--- config.mk ---
export PLATFORM = asap7
export DESIGN_NAME = fft_twiddle_sequencer
export DESIGN_NICKNAME = d
export VERILOG_FILES = /design/src/rtl/fft_twiddle_sequencer.sv
export SDC_FILE = /design/constraint.sdc
export NUM_CORES = 1
export LEC_CHECK = 0
export BUFFER_PORTS_ARGS = -buffer_cell BUFx2_ASAP7_75t_R
export CORE_ASPECT_RATIO = 1.75
export CORE_UTILIZATION = 34
export CORNER = BC
export CTS_CLUSTER_DIAMETER = 30
export DETAILED_ROUTE_END_ITERATION = 8
export PLACE_DENSITY = 0.63
export SYNTH_ARGS = -nofsm -noshare
export SYNTH_HDL_FRONTEND = slang
export SYNTH_SLANG_ARGS = --single-unit
--- constraint.sdc ---
# times in ps, capacitances in fF
create_clock -name clk -period 425 [get_ports clk]
set_input_delay 42.5 -clock clk [delete_from_list [all_inputs] [get_ports clk]]
set_output_delay 42.5 -clock clk [all_outputs]
set_load 2 [all_outputs]
--- src/rtl/fft_twiddle_sequencer.sv ---
// Radix-2 DIT FFT butterfly scheduler: walks stage/group/k and drives the registered twiddle ROM
// address one cycle ahead of the descriptor. Optional FFT_TWSEQ_STAGE_SYNC_EN adds a stage_ack gate.
module fft_twiddle_sequencer #(
  parameter int LOG2N  = 5,
  parameter int ADDR_W = 5
) (
  input  logic              clk,
  input  logic              rst_n,
  input  logic              start,
  input  logic              abort,
`ifdef FFT_TWSEQ_STAGE_SYNC_EN
  input  logic              stage_ack,
`endif
  output logic [ADDR_W-1:0] rom_addr,
  output logic              bfly_valid,
  input  logic              bfly_ready,
  output logic [LOG2N-1:0]  idx_a,
  output logic [LOG2N-1:0]  idx_b,
  output logic [LOG2N-1:0]  stage,
  output logic              bfly_last,
  output logic              busy,
  output logic              done
);

  localparam int N = 1 << LOG2N;

  // Handshake: a descriptor transfers on a rising edge where bfly_valid && bfly_ready.
  // Once raised, bfly_valid and the descriptor fields stay put until that transfer.
  typedef enum logic [1:0] {S_IDLE, S_RUN, S_WAIT_ACK, S_DONE} state_t;

  state_t state_q, state_d;

  logic [LOG2N-1:0]  s_q, g_q, k_q;
  logic [LOG2N-1:0]  nxt_s, nxt_g, nxt_k;
  logic [LOG2N:0]    half_w, grp_w, base_w, idx_a_w, nxt_half_w;
  logic [LOG2N-1:0]  half_m1, grp_m1;
  logic              k_end, g_end, stage_end, final_b;
  logic              accept, advance;
  logic [ADDR_W-1:0] cur_addr, nxt_addr;

  // Geometry of the current stage, derived from the counters
  always_comb begin
    half_w    = (LOG2N+1)'(1) << s_q;
    grp_w     = (LOG2N+1)'(N) >> (s_q + 1'b1);
    half_m1   = LOG2N'(half_w - 1'b1);
    grp_m1    = LOG2N'(grp_w - 1'b1);
    base_w    = (LOG2N+1)'(g_q) << (s_q + 1'b1);
    idx_a_w   = base_w + (LOG2N+1)'(k_q);
    k_end     = (k_q == half_m1);
    g_end     = (g_q == grp_m1);
    stage_end = k_end && g_end;
    final_b   = stage_end && (s_q == LOG2N'(LOG2N - 1));
    cur_addr  = ADDR_W'(half_m1) + ADDR_W'(k_q);
  end

  assign accept  = bfly_valid && bfly_ready;
  assign advance = !abort && (((state_q == S_IDLE) && start) ||
                              ((state_q == S_RUN) && accept));

  // Next descriptor; from IDLE or after the final butterfly the walk restarts at zero
  always_comb begin
    nxt_s = s_q;
    nxt_g = g_q;
    nxt_k = k_q;
    if ((state_q == S_IDLE) || final_b) begin
      nxt_s = '0;
      nxt_g = '0;
      nxt_k = '0;
    end else if (!k_end) begin
      nxt_k = k_q + 1'b1;
    end else if (!g_end) begin
      nxt_k = '0;
      nxt_g = g_q + 1'b1;
    end else begin
      nxt_k = '0;
      nxt_g = '0;
      nxt_s = s_q + 1'b1;
    end
    nxt_half_w = ((LOG2N+1)'(1) << nxt_s) - 1'b1;
    nxt_addr   = ADDR_W'(nxt_half_w) + ADDR_W'(nxt_k);
  end

  // Look ahead on advance so the registered ROM output lines up with the presented descriptor
  assign rom_addr = advance ? nxt_addr : cur_addr;

  always_ff @(posedge clk or negedge rst_n) begin
    if (!rst_n) begin
      s_q <= '0;
      g_q <= '0;
      k_q <= '0;
    end else if (abort || (state_q == S_DONE)) begin
      s_q <= '0;
      g_q <= '0;
      k_q <= '0;
    end else if (advance) begin
      s_q <= nxt_s;
      g_q <= nxt_g;
      k_q <= nxt_k;
    end
  end

  always_ff @(posedge clk or negedge rst_n) begin
    if (!rst_n) state_q <= S_IDLE;
    else        state_q <= state_d;
  end

  always_comb begin
    state_d = state_q;
    case (state_q)
      S_IDLE: if (start && !abort) state_d = S_RUN;
      S_RUN: begin
        if (abort)                   state_d = S_IDLE;
        else if (accept && final_b)  state_d = S_DONE;
`ifdef FFT_TWSEQ_STAGE_SYNC_EN
        else if (accept && stage_end) state_d = S_WAIT_ACK;
`endif
      end
      S_WAIT_ACK: begin
`ifdef FFT_TWSEQ_STAGE_SYNC_EN
        if (abort)          state_d = S_IDLE;
        else if (stage_ack) state_d = S_RUN;
`else
        state_d = S_IDLE;
`endif
      end
      S_DONE:  state_d = S_IDLE;
      default: state_d = S_IDLE;
    endcase
  end

  always_comb begin
    bfly_valid = (state_q == S_RUN);
    busy       = (state_q == S_RUN) || (state_q == S_WAIT_ACK);
    done       = (state_q == S_DONE);
    bfly_last  = (state_q == S_RUN) && stage_end;
    stage      = s_q;
    idx_a      = idx_a_w[LOG2N-1:0];
    idx_b      = busy ? (idx_a_w[LOG2N-1:0] + half_w[LOG2N-1:0]) : '0;
  end

endmodule
--- asap7_excerpts/config.mk ---
# From asap7/config.mk (excerpt)
# The design's config.mk overrides what is set with ?=.
export DONT_USE_CELLS          = *x1p*_ASAP7* *xp*_ASAP7*
export DONT_USE_CELLS          += SDF* ICG*
export PLACE_DENSITY ?= 0.60
export MIN_ROUTING_LAYER       ?= M2
export MIN_CLK_ROUTING_LAYER   ?= M4
export MAX_ROUTING_LAYER       ?= M7
--- asap7_excerpts/tech.lef ---
# From asap7/lef/asap7_tech_1x_201209.lef (excerpt)
LAYER M1
  TYPE ROUTING ;
  DIRECTION VERTICAL ;
  PITCH 0.036 ;
  WIDTH 0.018 ;
END M1
LAYER M2
  TYPE ROUTING ;
  DIRECTION HORIZONTAL ;
  WIDTH 0.018 ;
  PITCH 0.045 0.036 ;
END M2
LAYER M3
  TYPE ROUTING ;
  DIRECTION VERTICAL ;
  PITCH 0.036 ;
  WIDTH 0.018 ;
END M3
LAYER M4
  TYPE ROUTING ;
  DIRECTION HORIZONTAL ;
  PITCH 0.048 ;
  WIDTH 0.024 ;
END M4
LAYER M5
  TYPE ROUTING ;
  DIRECTION VERTICAL ;
  PITCH 0.048 ;
  WIDTH 0.024 ;
END M5
LAYER M6
  TYPE ROUTING ;
  DIRECTION HORIZONTAL ;
  PITCH 0.064 ;
  WIDTH 0.032 ;
END M6
LAYER M7
  TYPE ROUTING ;
  DIRECTION VERTICAL ;
  PITCH 0.064 ;
  WIDTH 0.032 ;
  TYPE ROUTING ;
  DIRECTION VERTICAL ;
END M7
# From asap7/lef/asap7sc7p5t_28_R_1x_220121a.lef (excerpt)
SITE asap7sc7p5t
  CLASS CORE ;
  SIZE 0.054 BY 0.270 ;
END asap7sc7p5t
--- asap7_excerpts/setRC.tcl ---
# From asap7/setRC.tcl (excerpt)
# Resistance in kohm and capacitance in fF, per um of wire. Final timing uses extracted values instead.
set_layer_rc -layer M2 -resistance 4.62311E-02 -capacitance 1.84542E-01
set_layer_rc -layer M3 -resistance 3.63251E-02 -capacitance 1.53955E-01
set_layer_rc -layer M4 -resistance 2.03083E-02 -capacitance 1.89434E-01
set_layer_rc -layer M5 -resistance 1.93005E-02 -capacitance 1.71593E-01
set_layer_rc -layer M6 -resistance 1.18619E-02 -capacitance 1.76146E-01
set_layer_rc -layer M7 -resistance 1.25311E-02 -capacitance 1.47030E-01
set_wire_rc -signal -resistance 3.23151E-02 -capacitance 1.73323E-01
set_wire_rc -clock -resistance 5.13971E-02 -capacitance 1.44549E-01
--- asap7_excerpts/cells.lib ---
/* Excerpt of the cell library that the flow read, with its values unchanged. Cells: for some kinds
   of gate, the type with the most total area after synthesis of run 1. It also covers part of the
   worst setup path after layout of run 1. Some of that path's arcs have their delay table, with
   only the index points near the path's slews and loads. Where several tables fit an arc's edges,
   the slowest sets its delay; tables that set no delay on this path are left out. Further tables
   are examples, with their first few index points only. All files have the units and conditions of
   the first. Everything else is left out. */
/* asap7/lib/NLDM/asap7sc7p5t_INVBUF_RVT_FF_nldm_220122.lib.gz */
library (asap7sc7p5t_INVBUF_RVT_FF_nldm_211120) {
  delay_model : table_lookup;
  capacitive_load_unit (1,ff);
  leakage_power_unit : "1pW";
  time_unit : "1ps";
  voltage_unit : "1V";
  input_threshold_pct_fall : 50;
  input_threshold_pct_rise : 50;
  nom_temperature : 0;
  nom_voltage : 0.77;
  output_threshold_pct_fall : 50;
  output_threshold_pct_rise : 50;
  slew_lower_threshold_pct_fall : 10;
  slew_lower_threshold_pct_rise : 10;
  slew_upper_threshold_pct_fall : 90;
  slew_upper_threshold_pct_rise : 90;
  operating_conditions (PVT_0P77V_0C) {
    process : 1;
    temperature : 0;
    voltage : 0.77;
  }
  lu_table_template (delay_template_7x7_x1) {
    variable_1 : input_net_transition;
    variable_2 : total_output_net_capacitance;
  }
  cell (BUFx6f_ASAP7_75t_R) {
    area : 0.1458;
    pin (Y) {
      direction : output;
      function : "A";
      timing () {
        related_pin : "A";
        timing_sense : positive_unate;
        timing_type : combinational;
        cell_rise (delay_template_7x7_x1) {
          index_1 ("20, 40");
          index_2 ("2.88, 5.76, 11.52");
          values ( \
            "15.2904, 17.0001, 19.9247", \
            "18.7636, 20.5212, 23.5191" \
          );
        }
      }
    }
    pin (A) {
      direction : input;
      capacitance : 1.33316;
    }
  }
}
/* asap7/lib/NLDM/asap7sc7p5t_OA_RVT_FF_nldm_211120.lib.gz */
library (asap7sc7p5t_OA_RVT_FF_nldm_211120) {
  lu_table_template (delay_template_7x7_x1) {
    variable_1 : input_net_transition;
    variable_2 : total_output_net_capacitance;
  }
  cell (OA22x2_ASAP7_75t_R) {
    area : 0.1458;
    pin (Y) {
      direction : output;
      function : "(A1 * B1) + (A1 * B2) + (A2 * B1) + (A2 * B2)";
      timing () {
        related_pin : "B1";
        timing_sense : positive_unate;
        timing_type : combinational;
        when : "(A1 * A2 * !B2)";
        cell_fall (delay_template_7x7_x1) {
          index_1 ("5, 10, 20, 40");
          index_2 ("2.88, 5.76");
          values ( \
            "21.3939, 25.5482", \
            "22.5386, 26.6969", \
            "24.8718, 28.9716", \
            "28.9164, 33.1146" \
          );
        }
      }
    }
    pin (A1) {
      direction : input;
      capacitance : 0.610814;
    }
    pin (A2) {
      direction : input;
      capacitance : 0.649591;
    }
    pin (B1) {
      direction : input;
      capacitance : 0.563203;
    }
    pin (B2) {
      direction : input;
      capacitance : 0.618206;
    }
  }
}
/* asap7/lib/NLDM/asap7sc7p5t_SIMPLE_RVT_FF_nldm_211120.lib.gz */
library (asap7sc7p5t_SIMPLE_RVT_FF_nldm_250407) {
  lu_table_template (delay_template_7x7) {
    variable_1 : input_net_transition;
    variable_2 : total_output_net_capacitance;
  }
  power_lut_template (power_template_7x7) {
    variable_1 : input_transition_time;
    variable_2 : total_output_net_capacitance;
  }
  cell (AND2x2_ASAP7_75t_R) {
    area : 0.08748;
    cell_leakage_power : 91.3895;
    leakage_power () {
      value : 91.3895;
    }
    pin (Y) {
      direction : output;
      function : "(A * B)";
    }
    pin (A) {
      direction : input;
      capacitance : 0.565527;
    }
    pin (B) {
      direction : input;
      capacitance : 0.577011;
    }
  }
  cell (AND4x2_ASAP7_75t_R) {
    area : 0.11664;
    pin (Y) {
      direction : output;
      function : "(A * B * C * D)";
      timing () {
        related_pin : "A";
        timing_sense : positive_unate;
        timing_type : combinational;
        cell_rise (delay_template_7x7) {
          index_1 ("5, 10, 20, 40");
          index_2 ("2.88, 5.76, 11.52");
          values ( \
            "27.1183, 32.4436, 41.4227", \
            "28.2908, 33.6164, 42.599", \
            "30.9214, 36.2378, 45.2048", \
            "35.8135, 41.1713, 50.1566" \
          );
        }
      }
    }
    pin (A) {
      direction : input;
      capacitance : 0.656848;
    }
    pin (B) {
      direction : input;
      capacitance : 0.613642;
    }
    pin (C) {
      direction : input;
      capacitance : 0.611367;
    }
    pin (D) {
      direction : input;
      capacitance : 0.629098;
    }
  }
  cell (XNOR2x2_ASAP7_75t_R) {
    area : 0.16038;
    cell_leakage_power : 154.365;
    leakage_power () {
      value : 154.365;
    }
    pin (Y) {
      direction : output;
      function : "(A * B) + (!A * !B)";
      timing () {
        related_pin : "B";
        timing_sense : negative_unate;
        timing_type : combinational;
        when : "!A";
        cell_fall (delay_template_7x7) {
          index_1 ("5, 10");
          index_2 ("1.44, 2.88, 5.76");
          values ( \
            "24.56, 27.1547, 31.4057", \
            "25.7601, 28.3497, 32.6001" \
          );
        }
      }
      internal_power () {
        related_pin : "B";
        rise_power (power_template_7x7) {
          index_1 ("5, 10, 20");
          index_2 ("1.44, 2.88");
          values ( \
            "1.28126, 1.30148", \
            "1.26902, 1.28803", \
            "1.2616, 1.28099" \
          );
        }
      }
    }
    pin (A) {
      direction : input;
      capacitance : 1.08224;
    }
    pin (B) {
      direction : input;
      capacitance : 1.01434;
    }
  }
}
/* asap7/lib/NLDM/asap7sc7p5t_SEQ_RVT_FF_nldm_220123.lib */
library (asap7sc7p5t_SEQ_RVT_FF_nldm_220123) {
  lu_table_template (delay_template_7x7) {
    variable_1 : input_net_transition;
    variable_2 : total_output_net_capacitance;
  }
  power_lut_template (passive_power_template_7x1) {
    variable_1 : input_transition_time;
  }
  cell (DFFASRHQNx1_ASAP7_75t_R) {
    area : 0.37908;
    leakage_power () {
      value : 190.671;
    }
    pin (QN) {
      direction : output;
      function : "IQN";
      timing () {
        related_pin : "CLK";
        timing_sense : non_unate;
        timing_type : rising_edge;
        cell_rise (delay_template_7x7) {
          index_1 ("5, 10, 20, 40");
          index_2 ("1.44, 2.88, 5.76, 11.52");
          values ( \
            "40.4758, 46.3054, 55.9834, 72.4464", \
            "42.001, 47.8334, 57.5094, 74.0094", \
            "44.7092, 50.5411, 60.2201, 76.7139", \
            "48.6359, 54.4694, 64.1477, 80.6348" \
          );
        }
      }
    }
    pin (CLK) {
      direction : input;
      capacitance : 0.503152;
      internal_power () {
        when : "(!D * !RESETN * !SETN * !QN)";
        rise_power (passive_power_template_7x1) {
          index_1 ("5, 10");
          values ( \
            "0.3345, 0.32966" \
          );
        }
      }
    }
    pin (D) {
      direction : input;
      capacitance : 0.623429;
    }
    pin (RESETN) {
      direction : input;
      capacitance : 0.802909;
    }
    pin (SETN) {
      direction : input;
      capacitance : 1.16446;
    }
    ff (IQN,IQNN) {
      clear : "!SETN";
      clocked_on : "CLK";
      next_state : "!D";
      preset : "!RESETN";
    }
  }
}
# Word-level counts from Yosys, hierarchy flattened
# Index checks and enable logic that the tools add are counted.
totals:
  reg_bits: 17
  latchBits: 0
  ram_bits: 0
  romBits: 0
  inputBits: 5
  output_inout_bits: 24
  n_memories: 0
op_classes:
  addsub: 10
  multipliers: 0
  div: 0
  n_lt_le_gt_ge: 0
  n_eq_ne: 8
  shifts: 4
  muxes: 20
  bitwise_logic: 0
  n_reduce_logical: 20
op_table:
  columns: ["op", "count"]
  rows:
  - ["$mux W5", 16]
  - ["$add A5 B5 Y5", 4]
  - ["$add A5 B1 Y5 const B", 3]
  - ["$sub A5 B1 Y5 const B", 3]
  - ["$eq A5 B5 Y1", 2]
  - ["$shl A1 B5 Y5 const A", 2]
  - ["$logic_and A1 B1 Y1", 9]
  - ["$mux W2", 3]
  - ["$pmux W2 S3", 1]
  - ["$shr A6 B5 Y5 const A", 1]
  - ["$eq A5 B3 Y1 const B", 1]
  - ["$shl A5 B5 Y5", 1]
  - ["$eq A2 B2 Y1 const B", 2]
  - ["$logic_or A1 B1 Y1", 4]
  - ["$reduce_and A2 Y1", 2]
  - ["$ne A3 B2 Y1 const B", 1]
  - ["$reduce_bool A3 Y1", 1]
  - ["$eq A2 B1 Y1 const B", 1]
  - ["$logic_not A2 Y1", 1]
  - ["$ne A2 B1 Y1 const B", 1]
  - ["$reduce_bool A2 Y1", 1]
  - ["$reduce_or A2 Y1", 1]
  - ["$logic_not A1 Y1", 1]

# Logic depth before layout (Yosys ltp)
# Gate-level depths: netlist of run 1.
logic_depth:
  depth_word: 12
  depth_mapped: 16
  mapped_depth_nobuf: 15

# Least setup slack after synthesis of run 1
# No wires, ideal clock.
synth_timing:
  kind: "reg2out"
  start: "reg s_q[1], in the netlist stage[1]"
  end: "out idx_b[4]"
  t_arrival_ps: 386.1
  t_required_ps: 382.5
  path_slack_ps: -3.6
  path_stages_with_launch: 17
  path_buffers: 1
  cell_sequence: "DFFASRHQNx1 BUFx2 OR2x2 OR3x1 XNOR2x2 OA211x2 OAI21x1 FAx1 INVx1 FAx1 INVx1 FAx1 INVx1 FAx1 XNOR2x2 XNOR2x2 AND2x2"
synth_via:
  elab_chain_cells: 5
  word_cells_on_any_way: 6
  classes_between: "add/sub: 3; shift: 2; mux: 1"
synth_lines:
  columns: ["item", "line_no", "source"]
  rows:
  - ["start, declared", "33", "logic [LOG2N-1:0] s_q, g_q, k_q;"]
  - ["start signal, assigned", "96", "s_q <= nxt_s;"]
  - ["$add A5 B1 Y5", "47", "base_w = (LOG2N+1)'(g_q) << (s_q + 1'b1);"]
  - ["$shl A5 B5 Y5", "47", null]
  - ["$add A5 B5 Y5", "48", "idx_a_w = base_w + (LOG2N+1)'(k_q);"]
  - ["named net idx_a[2]", "17", "output logic [LOG2N-1:0] idx_a,"]
  - ["$add A5 B5 Y5", "138", "idx_b = busy ? (idx_a_w[LOG2N-1:0] + half_w[LOG2N-1:0]) : '0;"]
  - ["$mux W5", "138", null]
  - ["end, declared", "18", "output logic [LOG2N-1:0] idx_b,"]
# The timed path passes the listed nets, and every way through them passes these cells.

# Worst setup path in the final report of run 1
layout_timing:
  start: "reg s_q[1], in the netlist stage[1]"
  end: "out rom_addr[3]"
layout_via:
  elab_chain_cells: 12
  word_cells_on_any_way: 21
  classes_between: "add/sub: 6; eq/ne: 3; shift: 3; mux: 6; reduce/logical: 3"
layout_lines:
  columns: ["item", "line_no", "source"]
  rows:
  - ["$add A5 B1 Y5", "44, 77", null]
  - ["$shr A6 B5 Y5", "44", "grp_w = (LOG2N+1)'(N) >> (s_q + 1'b1);"]
  - ["$sub A5 B1 Y5", "46", "grp_m1 = LOG2N'(grp_w - 1'b1);"]
  - ["$eq A5 B5 Y1", "50", "g_end = (g_q == grp_m1);"]
  - ["$logic_and A1 B1 Y1", "51", "stage_end = k_end && g_end;"]
  - ["$logic_and A1 B1 Y1", "52", "final_b = stage_end && (s_q == LOG2N'(LOG2N - 1));"]
  - ["$logic_or A1 B1 Y1", "65", "if ((state_q == S_IDLE) || final_b) begin"]
  - ["$mux W5", "65", null]
  - ["$shl A1 B5 Y5", "79", "nxt_half_w = ((LOG2N+1)'(1) << nxt_s) - 1'b1;"]
  - ["$sub A5 B1 Y5", "79", null]
  - ["$add A5 B5 Y5", "80", "nxt_addr = ADDR_W'(nxt_half_w) + ADDR_W'(nxt_k);"]
  - ["$mux W5 *", "84", "assign rom_addr = advance ? nxt_addr : cur_addr;"]
  - ["end, declared", "14", "output logic [ADDR_W-1:0] rom_addr,"]
# Every way passes the cells marked *; elsewhere a longest branch is shown, timed or not.

# Use of the excerpt's cells after synthesis of run 1
synth_cells_by_type:
  columns: ["cell_type", "count", "total_area_um2"]
  rows:
  - ["DFFASRHQNx1", 17, 6.444]
  - ["XNOR2x2", 23, 3.689]
  - ["AND2x2", 27, 2.362]
  - ["OA22x2", 2, 0.292]
  - ["AND4x2", 2, 0.233]
  - ["BUFx6f", 1, 0.146]
  - ["types not in the excerpt (38)", 226, 23.197]
  - ["all cells", 298, 36.363]

# Slew, load and delay along the final worst setup path of run 1
# Extracted parasitics: loads include the wires, and delays are computed at the effective capacitance, not at the whole load.
layout_path_start:
  kind: "reg2out"
  launch_clk_at_ps: 38.3
layout_arcs:
  columns: ["cell_type", "arc", "edges", "input_wire_delay_ps", "input_transition_ps", "load_cap_fF", "arc_delay_ps"]
  rows:
  - ["DFFASRHQNx1", "CLK -> QN", "rise -> rise", 0.0, 15.4, 4.40, 54.1]
  - ["BUFx3", "A -> Y", "rise -> rise", 0.7, 37.6, 1.26, 18.7]
  - ["AND4x2", "A -> Y", "rise -> rise", 0.1, 7.0, 3.51, 28.6]
  - ["XNOR2x1", "B -> Y", "rise -> rise", 0.4, 19.0, 0.85, 17.0]
  - ["AND4x2", "A -> Y", "rise -> rise", 0.1, 15.9, 4.19, 32.1]
  - ["BUFx6f", "A -> Y", "rise -> rise", 0.4, 21.0, 2.92, 15.4]
  - ["NAND2x2", "B -> Y", "rise -> fall", 0.2, 6.7, 2.72, 6.9]
  - ["OR4x2", "A -> Y", "fall -> fall", 0.4, 10.3, 1.86, 29.9]
  - ["OA22x2", "B1 -> Y", "fall -> fall", 0.2, 13.1, 3.45, 23.8]
  - ["AND3x1", "C -> Y", "fall -> fall", 0.6, 14.3, 1.12, 15.4]
  - ["XOR2x2", "A -> Y", "fall -> fall", 0.1, 8.3, 1.79, 20.4]
  - ["OR2x2", "B -> Y", "fall -> fall", 0.1, 9.7, 2.10, 18.7]
  - ["FAx1", "A -> CON", "fall -> rise", 0.1, 9.8, 1.06, 17.1]
  - ["XNOR2x2", "B -> Y", "rise -> rise", 0.1, 28.0, 1.08, 25.2]
  - ["XNOR2x2", "B -> Y", "rise -> fall", 0.1, 8.1, 0.82, 24.2]
  - ["AO21x1", "A2 -> Y", "fall -> fall", 0.1, 6.9, 0.72, 14.0]
  - ["BUFx3", "A -> Y", "fall -> fall", 0.0, 8.9, 2.16, 14.2]
layout_capture:
  t_arrival_ps: 417.8
  t_required_ps: 382.5
  path_slack_ps: -35.3

==> flow_summary.yaml, run 1 <==
route:
  highest_layer: "M5"
  drt-pass1-iter-count: 4
  m3_length_um: 596
  drt-initial-drc-count: 36
  routed_via_density: 6.34
  ant_nets: 0
  m2Wirelength_um: 261
  vias: 3048
  totalWireLength_um: 965
  wire_per_inst_um: 2.01
  wl_m4_um: 42
  drc: 0
setup_path:
  setup.worst_path.start_class: "register"
  cp_max_fo: 5
  reg2reg_depth: 12
  reg2reg_to: "g_q[4]"
  arrival_ps: 418
  critical_path_required_ps: 383
  critPathKind: "register to output port"
  r2r_start: "stage[1]"
  crit_path_end_kind: "output port"
  rrSetupSlack_ps: 87
sta:
  drv_slew: 0
  holdWs_ps: 8.74
  rsz0062_at_grt: "yes"
  relSlewSlack: 0.682
  fin_skew_ps: 2.44
  fin_setup_tns_ps: -99.7
  fin_crit_ps: 460
  finalCritPeriodShare: 1.08
  tightestPinTransition_ps: 102
  hold_viol: 0
  setup_viol: 4
  fin_ws_ps: -35.3
  fmaxAchievable_ghz: 2.17
grt:
  grt_use_total: 0.0768
  grt_max_degree: 19
  grt_pass1_wl_um: 1480
  grt_overflow_total: 0
  grt_pass1_vias: 2915
min_path:
  hold_class: "input port to asynchronous set/reset pin"
floorplan:
  initial_core_util: 0.346
  dieArea_um2: 154
  die_w_um: 9.82
  core_area_um2: 105
  num_rows: 50
  ios: 29
  die_h_um: 15.7
place:
  placedCellCount: 458
  gp_congestion: 0.566
  numPortBuffers: 28
  dp.final_hpwl_um: 818
clock_tree:
  worstSkewPairLatency_ps: 40
  ctsHoldBuffers: 0
  clkSlewWorstSetupHoldPaths_ps: 16
  cts_num_sinks: 17
  cts_buffer_depth: 2
  cts_tree: "done"
  htreeDepth: 1
  cts-root-buf: "BUFx4"
  cts_buffers: 3
synth:
  synthTopCellsByCount: "27 x AND2x2, 26 x AO21x1, 23 x XNOR2x2"
  yosysMostFrequentCell: "AND2x2"
  synth.avg_cell_area_um2: 0.122
  synthDistinctLibCells: 44
  seq_area_frac_synth: 0.177
  yosys_warnings: 1
  async_reset_ff_frac: 1.00
  syn_area_um2: 36.4
  synth.top_cell.area_share: 0.177
  synth_area_leaders: "DFFASRHQNx1 18%, XNOR2x2 10%, AND2x2 6.5%, AO21x1 6.3%, FAx1 5.1%"
  synth_flop_cell: "DFFASRHQNx1"
  netlist_instances: 298
  yosysTopAreaCell: "DFFASRHQNx1"
  synth-seq-cells: 17
cells_and_area:
  fin_util: 0.436
  nNetsFinal: 396
  layout-drive-gt1-share: 0.480
  syn2layout_area_growth_pct: 25.9
  final_cells: 481
  antenna_cells: 0
  fillers: 571
power:
  max-vdd-ir-drop_uv: 1080
  power_density_mw_per_mm2: 2140
  p_leak_nw: 34.6
run:
  max_cap_violations: 0
outcome:
  status: "finished, violations left"
  violations: "setup timing"
[cells by family after synthesis]
family                     Yosys count  synth area share
and+or+nand+nor                    126             0.328
AOI/OAI and AO/OA                   73             0.238
buffers and inverters               42            0.0722
xor gates and xnor gates            30             0.133
DFF                                 17             0.177
adders and majority gates            9            0.0505
other                                1           0.00120
[what timing repair did]
item                       in CTS  in global routing
setup buffers                  11                  8
setup endpoints to repair       5                  5
gates resized for setup         3                  7
pin swaps                      11                 21
hold endpoints to repair        0                  0
[layout make-up]
| type | count | area, um^2 | area share |
|---|---|---|---|
| tie cells | 17 | 0.744 | 0.0162 |
| inverters | 24 | 1.09 | 0.0239 |
| well taps | 100 | 2.92 | 0.0637 |
| repair buffers | 81 | 6.87 | 0.150 |
| flip-flops and latches | 17 | 6.44 | 0.141 |
| multi-input cells | 238 | 27.3 | 0.597 |
| clock buffers | 4 | 0.379 | 0.00828 |
[stage by stage]
stage / setup slack [ps] / instance area [um^2] / power (mW)
floorplan: 0.262 / 37.1 / 0.0519
global placement: 4.78 / 43.5 / 0.0575
detailed placement: 1.55 / 43.5 / 0.0576
CTS: -34.8 / 44.9 / 0.0984
global route: -48.9 / 45.8 / 0.101
finish: -35.3 / 45.8 / 0.0980
[placed cells by master, fill, tap and decap left out, types with 3 or more instances in the layout]
| cell | synthesis | final |
|---|---|---|
| BUFx3 | 4 | 56 |
| AND2x2 | 27 | 26 |
| AO21x1 | 26 | 26 |
| BUFx2 | 11 | 24 |
| XNOR2x2 | 23 | 23 |
| INVx1 | 21 | 21 |
| OR3x1 | 20 | 18 |
| DFFASRHQNx1 | 17 | 17 |
| TIEHIx1 | 1 | 17 |
| AND3x1 | 16 | 16 |
| NOR2x1 | 15 | 15 |
| OR2x2 | 11 | 11 |
| NAND2x1 | 11 | 11 |
| OAI21x1 | 9 | 9 |
| AND4x1 | 9 | 9 |
| FAx1 | 9 | 9 |
| AO32x1 | 8 | 8 |
| OA21x2 | 7 | 7 |
| XOR2x2 | 5 | 5 |
| OA211x2 | 5 | 5 |
| AOI21x1 | 4 | 4 |
| OR4x1 | 4 | 4 |
| INVx2 | 3 | 3 |
| NAND3x1 | 3 | 3 |
| AO31x2 | 3 | 3 |
| BUFx4 | 0 | 3 |
[worst max path at each step]
stage	from	to	slack, ps
after floorplan	stage[1]	idx_b[4]	0.3
after global placement	stage[1]	idx_b[4]	5
after detailed placement	stage[1]	idx_b[4]	2
after CTS	stage[1]	rom_addr[3]	-35
after global routing	stage[1]	idx_b[4]	-49
final	stage[1]	rom_addr[3]	-35
[report_power, final]
| part | total, mW | switching [mW] | leakage [nW] | internal [mW] |
|---|---|---|---|---|
| combinational | 0.0222 | 0.0142 | 32.6 | 0.00796 |
| clock | 0.0412 | 0.0212 | 0.272 | 0.0200 |
| sequential | 0.0346 | 0.000682 | 1.70 | 0.0339 |
[sequential cells by signal, summed over array words and instances (netlist names)]
name	cells
k_q	5
state_q	2
stage	5
g_q	5
[per-layer routing]
metal / vias to the layer above / GRT usage
M1: 1170 / -
M2: 1659 / 0.119
M3: 171 / 0.199
M4: 48 / 0.00732
M5: 0 / 0.0386
M6: 0 / 0
M7: - / 0
[worst max-delay path: stages (launching register included)]
cell and delay, ps:
DFFASRHQNx1 54, BUFx3 19, AND4x2 29, XNOR2x1 17
AND4x2 32, BUFx6f 15, NAND2x2 7, OR4x2 30
OA22x2 24, AND3x1 15, XOR2x2 20, OR2x2 19
FAx1 17, XNOR2x2 25, XNOR2x2 24, AO21x1 14
BUFx3 14
Note: power is estimated with default switching activity, not from simulation.
==> run 2, diff against run 1 <==
--- a/config.mk
+++ b/config.mk
@@ -11,7 +11,7 @@
 export CORNER = BC
 export CTS_CLUSTER_DIAMETER = 30
 export DETAILED_ROUTE_END_ITERATION = 8
-export PLACE_DENSITY = 0.63
+export PLACE_DENSITY = 0.55
 export SYNTH_ARGS = -nofsm -noshare
 export SYNTH_HDL_FRONTEND = slang
 export SYNTH_SLANG_ARGS = --single-unit
==> run 2 against run 1 <==
  * The run still ends with setup timing unresolved
  * Clock skew increased by 0.67 ps
  * Via count shrank 0.98%
  * Power grew 14%
  * Combinational power shrank 3%
  * Worst setup slack got worse by 1.5 ps
  * First-iteration DRC count grew 100%
  * Critical path depth unchanged
  * Critical path type unchanged
==> flow_summary.yaml, run 2 (synthesis results as in run 1) <==
power:
  total_power_uw: 112
  combPwrFrac: 0.192
  clkPwrFrac: 0.497
  sequentialPowerShare: 0.311
  p_int_uw: 74.3
  p_leak_nw: 34.2
  p_switching_uw: 37.7
  power_density_mw_per_mm2: 2450
  max-vdd-ir-drop_uv: 1120
  sw_frac_of_total: 0.336
cells_and_area:
  fillers: 568
  antenna_cells: 0
  fin_area_um2: 45.7
  syn2layout_area_growth_pct: 25.6
  final_common_cell: "BUFx3"
  most-common-layout-cells: "47 x BUFx3, 26 x AO21x1, 25 x AND2x2"
  layout-drive-gt1-share: 0.475
  nNetsFinal: 390
place:
  numPortBuffers: 28
  gp_congestion: 0.595
  dp.final_hpwl_um: 826
  place_area_um2: 43.8
min_path:
  hold_class: "input port to asynchronous set/reset pin"
grt:
  grt_overflow_total: 0
  grtUsagem3: 0.206
  grt_max_degree: 19
  use_m2: 0.128
  grt_pass1_vias: 2823
  busiest_layer: "M3"
  use_m4: 0.00706
  grt_pass1_wl_um: 1480
  grt_use_total: 0.0782
setup_path:
  crit_path_end_kind: "output port"
  critical_path_required_ps: 383
  arrival_ps: 419
  critPathKind: "register to output port"
  cp_max_fo: 4
  setup.worst_path.start_class: "register"
floorplan:
  core_area_um2: 105
  num_rows: 50
  die_h_um: 15.7
  initial_core_util: 0.346
  ios: 29
  die_w_um: 9.82
  dieArea_um2: 154
sta:
  drv_slew: 0
  fin_crit_ps: 462
  fmaxAchievable_ghz: 2.17
  finalCritPeriodShare: 1.09
  setup_viol: 4
  relSlewSlack: 0.675
  fin_ws_ps: -36.8
  tightestPinTransition_ps: 104
  hold_viol: 0
  fin_skew_ps: 3.11
  rsz0062_at_grt: "yes"
run:
  max_cap_violations: 0
route:
  totalWireLength_um: 976
  drt-pass1-iter-count: 4
  drt-initial-drc-count: 73
  vias: 3018
  routed_via_density: 6.35
  wire_per_inst_um: 2.05
  ant_nets: 0
  drc: 0
clock_tree:
  cts_buffers: 3
  worstSkewPairLatency_ps: 40
  cts-root-buf: "BUFx4"
  cts_buffer_depth: 2
  htreeDepth: 1
  cts_num_sinks: 17
  cts_tree: "done"
  clkSlewWorstSetupHoldPaths_ps: 18
outcome:
  violations: "setup timing"
  status: "finished, violations left"
==> run 2: cell count changes in the layout (fill, tap and decap cells not counted), sizes merged <==
cell,delta
BUF,-6
==> run 2: power groups by stage <==
stage / sequential [mW] / clock, mW / combinational [mW]
floorplan: 0.0352 / 0 / 0.0167
global placement: 0.0359 / 0 / 0.0215
detailed placement: 0.0359 / 0 / 0.0215
CTS: 0.0349 / 0.0565 / 0.0215
global route: 0.0349 / 0.0588 / 0.0226
finish: 0.0349 / 0.0557 / 0.0215
==> run 2: worst max-delay path, stage by stage (launching register included) <==
cell and delay [ps]:
DFFASRHQNx1 52, BUFx3 18, AND4x2 28, XNOR2x1 17
AND4x2 34, BUFx6f 16, NAND2x2 7, OR4x2 33
OA22x2 25, AND3x1 15, XOR2x2 20, OR2x2 18
FAx1 17, XNOR2x2 25, XNOR2x2 24, AO21x1 14
BUFx3 14
==> run 2: timing repair <==
| action | 4_1_cts | 5_1_grt |
|---|---|---|
| setup buffers | 2 | 8 |
| gates resized for setup | 2 | 11 |
| setup endpoints to repair | 5 | 6 |
| pin swaps | 0 | 6 |
| cloned | 0 | 0 |
| hold buffers | 0 | 0 |
==> run 2: cell type report <==
| class | count | area [um^2] | area share |
|---|---|---|---|
| multi-input combinational | 238 | 27.5 | 0.601 |
| timing repair buffer | 75 | 6.46 | 0.141 |
| sequential | 17 | 6.44 | 0.141 |
| tap | 100 | 2.92 | 0.0639 |
| inverter | 24 | 1.11 | 0.0243 |
| tie | 17 | 0.744 | 0.0163 |
| clock buffer | 4 | 0.539 | 0.0118 |
==> run 2: metal layers <==
layer | up-vias | share of wire | wire length [um]
M5 | 0 | 0.040 | 39
M1 | 1161 | - | -
M3 | 130 | 0.63 | 614
M6 | 0 | 0 | 0
M7 | - | 0 | 0
M2 | 1695 | 0.30 | 289
M4 | 32 | 0.035 | 34
==> run 2: final timing paths <==
path,startpoint,endpoint,slack (ps),cells past startpoint
max,stage[1],rom_addr[3],-37,16
min,rst_n,k_q[4],9,1
max reg2reg,stage[1],g_q[4],88,12
min reg2reg,g_q[0],g_q[1],61,2
max in group asynchronous,rst_n,stage[3],400,1
min in group clk,bfly_ready,state_q[1],16,2
==> run 2: through the flow <==
stage,hold slack (ps),util,cells,TNS [ps],setup WS (ps)
floorplan,25.6,-,314,0,0.262
global placement,50.1,0.417,461,0,7.18
detailed placement,51.6,0.417,461,0,8.41
CTS,8.91,0.425,467,-98.5,-31.8
global route,7.76,0.435,475,-178,-46.7
finish,8.96,0.435,475,-113,-36.8
==> run 3, diff against run 2 <==
--- a/config.mk
+++ b/config.mk
@@ -12,6 +12,7 @@
 export CTS_CLUSTER_DIAMETER = 30
 export DETAILED_ROUTE_END_ITERATION = 8
 export PLACE_DENSITY = 0.55
+export RECOVER_POWER = 100
 export SYNTH_ARGS = -nofsm -noshare
 export SYNTH_HDL_FRONTEND = slang
 export SYNTH_SLANG_ARGS = --single-unit
==> run 3 against run 2 <==
  * Combinational power about the same
  * Clock skew hardly changed
  * Die area stayed put
  * Utilization about the same
  * Sequential power about the same
  * Wire length stayed put
  * Maximum frequency about the same
  * Largest cell class unchanged
  * Non-clock buffer count is the same
  * Highest routed layer unchanged
  * First-iteration DRC count increased by 37%
  * Global-route usage is the same
  * Register-to-register slack barely moved
  * The run still ends with setup timing unresolved
  * Clock power hardly changed
==> flow_summary.yaml, run 3 (synthesis results as in run 1) <==
outcome:
  status: "finished, violations left"
  violations: "setup timing"
cells_and_area:
  regArea_um2: 6.44
  most-common-layout-cells: "45 x BUFx3, 26 x AO21x1, 25 x AND2x2, 25 x BUFx2, 23 x XNOR2x2"
  multi_input_area_um2: 27.5
  fillers: 570
  nNetsFinal: 390
  antenna_cells: 0
  layout-drive-gt1-share: 0.475
  final_common_cell: "BUFx3"
  syn2layout_area_growth_pct: 25.5
sta:
  tightestPinTransition_ps: 106
  setup_viol: 4
  fin_setup_tns_ps: -114
  fin_skew_ps: 3.16
  drv_slew: 0
  rsz0062_at_grt: "yes"
  fmaxAchievable_ghz: 2.16
  fin_ws_ps: -37.2
  fin_crit_ps: 462
  relSlewSlack: 0.669
  hold_viol: 0
  finalCritPeriodShare: 1.09
route:
  wire_per_inst_um: 2.05
  drt-initial-drc-count: 100
  vias: 3017
  totalWireLength_um: 976
  ant_nets: 0
  routed_via_density: 6.35
  drt-pass1-iter-count: 3
  drc: 0
setup_path:
  reg2reg_to: "g_q[4]"
  critical_path_required_ps: 383
  crit_path_end_kind: "output port"
  critPathKind: "register to output port"
  r2r_start: "stage[1]"
  crit_chain: "BUFx3 > AND4x2 > XNOR2x1 > AND4x2 > BUFx6f > NAND2x2 > OR4x2 > OA22x2 > AND3x1 > XOR2x2 > OR2x2 > FAx1 > XNOR2x2 > XNOR2x2 > AO21x1 > BUFx3"
  cp_max_fo: 4
  rrSetupSlack_ps: 88
  cpPeakStageDelay_ps: 52
  slowest_stage: "DFFASRHQNx1"
  cp-startpoint: "stage[1]"
  reg2reg_depth: 12
  setup.worst_path.start_class: "register"
  arrival_ps: 420
min_path:
  hold_class: "input port to asynchronous set/reset pin"
grt:
  grt_max_degree: 19
  grt_overflow_total: 0
  grt_pass1_wl_um: 1480
  grt_use_total: 0.0782
  grt_pass1_vias: 2823
power:
  total_power_uw: 112
  power_density_mw_per_mm2: 2450
  p_leak_nw: 34.1
  max-vdd-ir-drop_uv: 1120
floorplan:
  core_area_um2: 105
  dieArea_um2: 154
  num_rows: 50
  ios: 29
  die_h_um: 15.7
  die_w_um: 9.82
  initial_core_util: 0.346
clock_tree:
  cts_buffer_depth: 2
  ctsHoldBuffers: 0
  cts_tree: "done"
  clkSlewWorstSetupHoldPaths_ps: 18
  htreeDepth: 1
  worstSkewPairLatency_ps: 40
  cts_buffers: 3
  cts-root-buf: "BUFx4"
  cts_num_sinks: 17
run:
  max_cap_violations: 0
place:
  dp.final_hpwl_um: 826
  numPortBuffers: 28
  gp_congestion: 0.595
## run 3: worst max-delay path: cells and delay by family, from the launching register on
family                   cells  cell delay [ps]
AND/OR/NAND/NOR              6              135
XOR/XNOR                     4               85
flip-flops                   1               52
buffers and inverters        3               48
AO/OA/AOI/OAI                2               39
adder cells (fa/ha/maj)      1               17
## run 3: final cells by class
cell class / instances / area share
multi-input combinational: 238 / 0.602
tie: 17 / 0.0163
tap: 100 / 0.0639
clock buffer: 4 / 0.0118
inverter: 24 / 0.0243
timing repair buffer: 75 / 0.141
sequential: 17 / 0.141
## run 3: timing repair
item                                    CTS  global route
resized for setup                         2            11
pin swaps                                 0             6
endpoints found under the hold margin     0             0
setup buffers                             2             8
endpoints found under the setup margin    5             6
## run 3: report_power, final
group / switching (mW) / internal (mW)
sequential: 0.00100 / 0.0339
combinational: 0.0138 / 0.00769
clock: 0.0228 / 0.0328
total: 0.0376 / 0.0743
## run 3: worst max-delay path by stage
stage | endpoint | cells after the start
global placement | rom_addr[3] | 15
finish | rom_addr[3] | 16
CTS | rom_addr[3] | 16
floorplan | idx_b[4] | 16
detailed placement | rom_addr[3] | 15
global route | rom_addr[3] | 16
## run 3: stage by stage
step	setup WS, ps	instances	util	hold slack [ps]	area, um^2
after floorplan	0.262	314	-	25.6	37.1
after global placement	7.18	461	0.417	50.1	43.8
after detailed placement	8.41	461	0.417	51.6	43.8
after CTS	-31.8	467	0.425	8.91	44.6
after global routing	-46.7	475	0.435	7.76	45.6
final	-37.2	475	0.435	8.42	45.6
## run 3: per-layer routing
| metal | vias to the layer above | wire length, um | global-route usage |
|---|---|---|---|
| M4 | 33 | 37 | 0.00706 |
| M6 | 0 | 0 | 0 |
| M7 | - | 0 | 0 |
| M3 | 140 | 612 | 0.206 |
| M1 | 1161 | - | - |
| M2 | 1683 | 288 | 0.128 |
| M5 | 0 | 38 | 0.0284 |
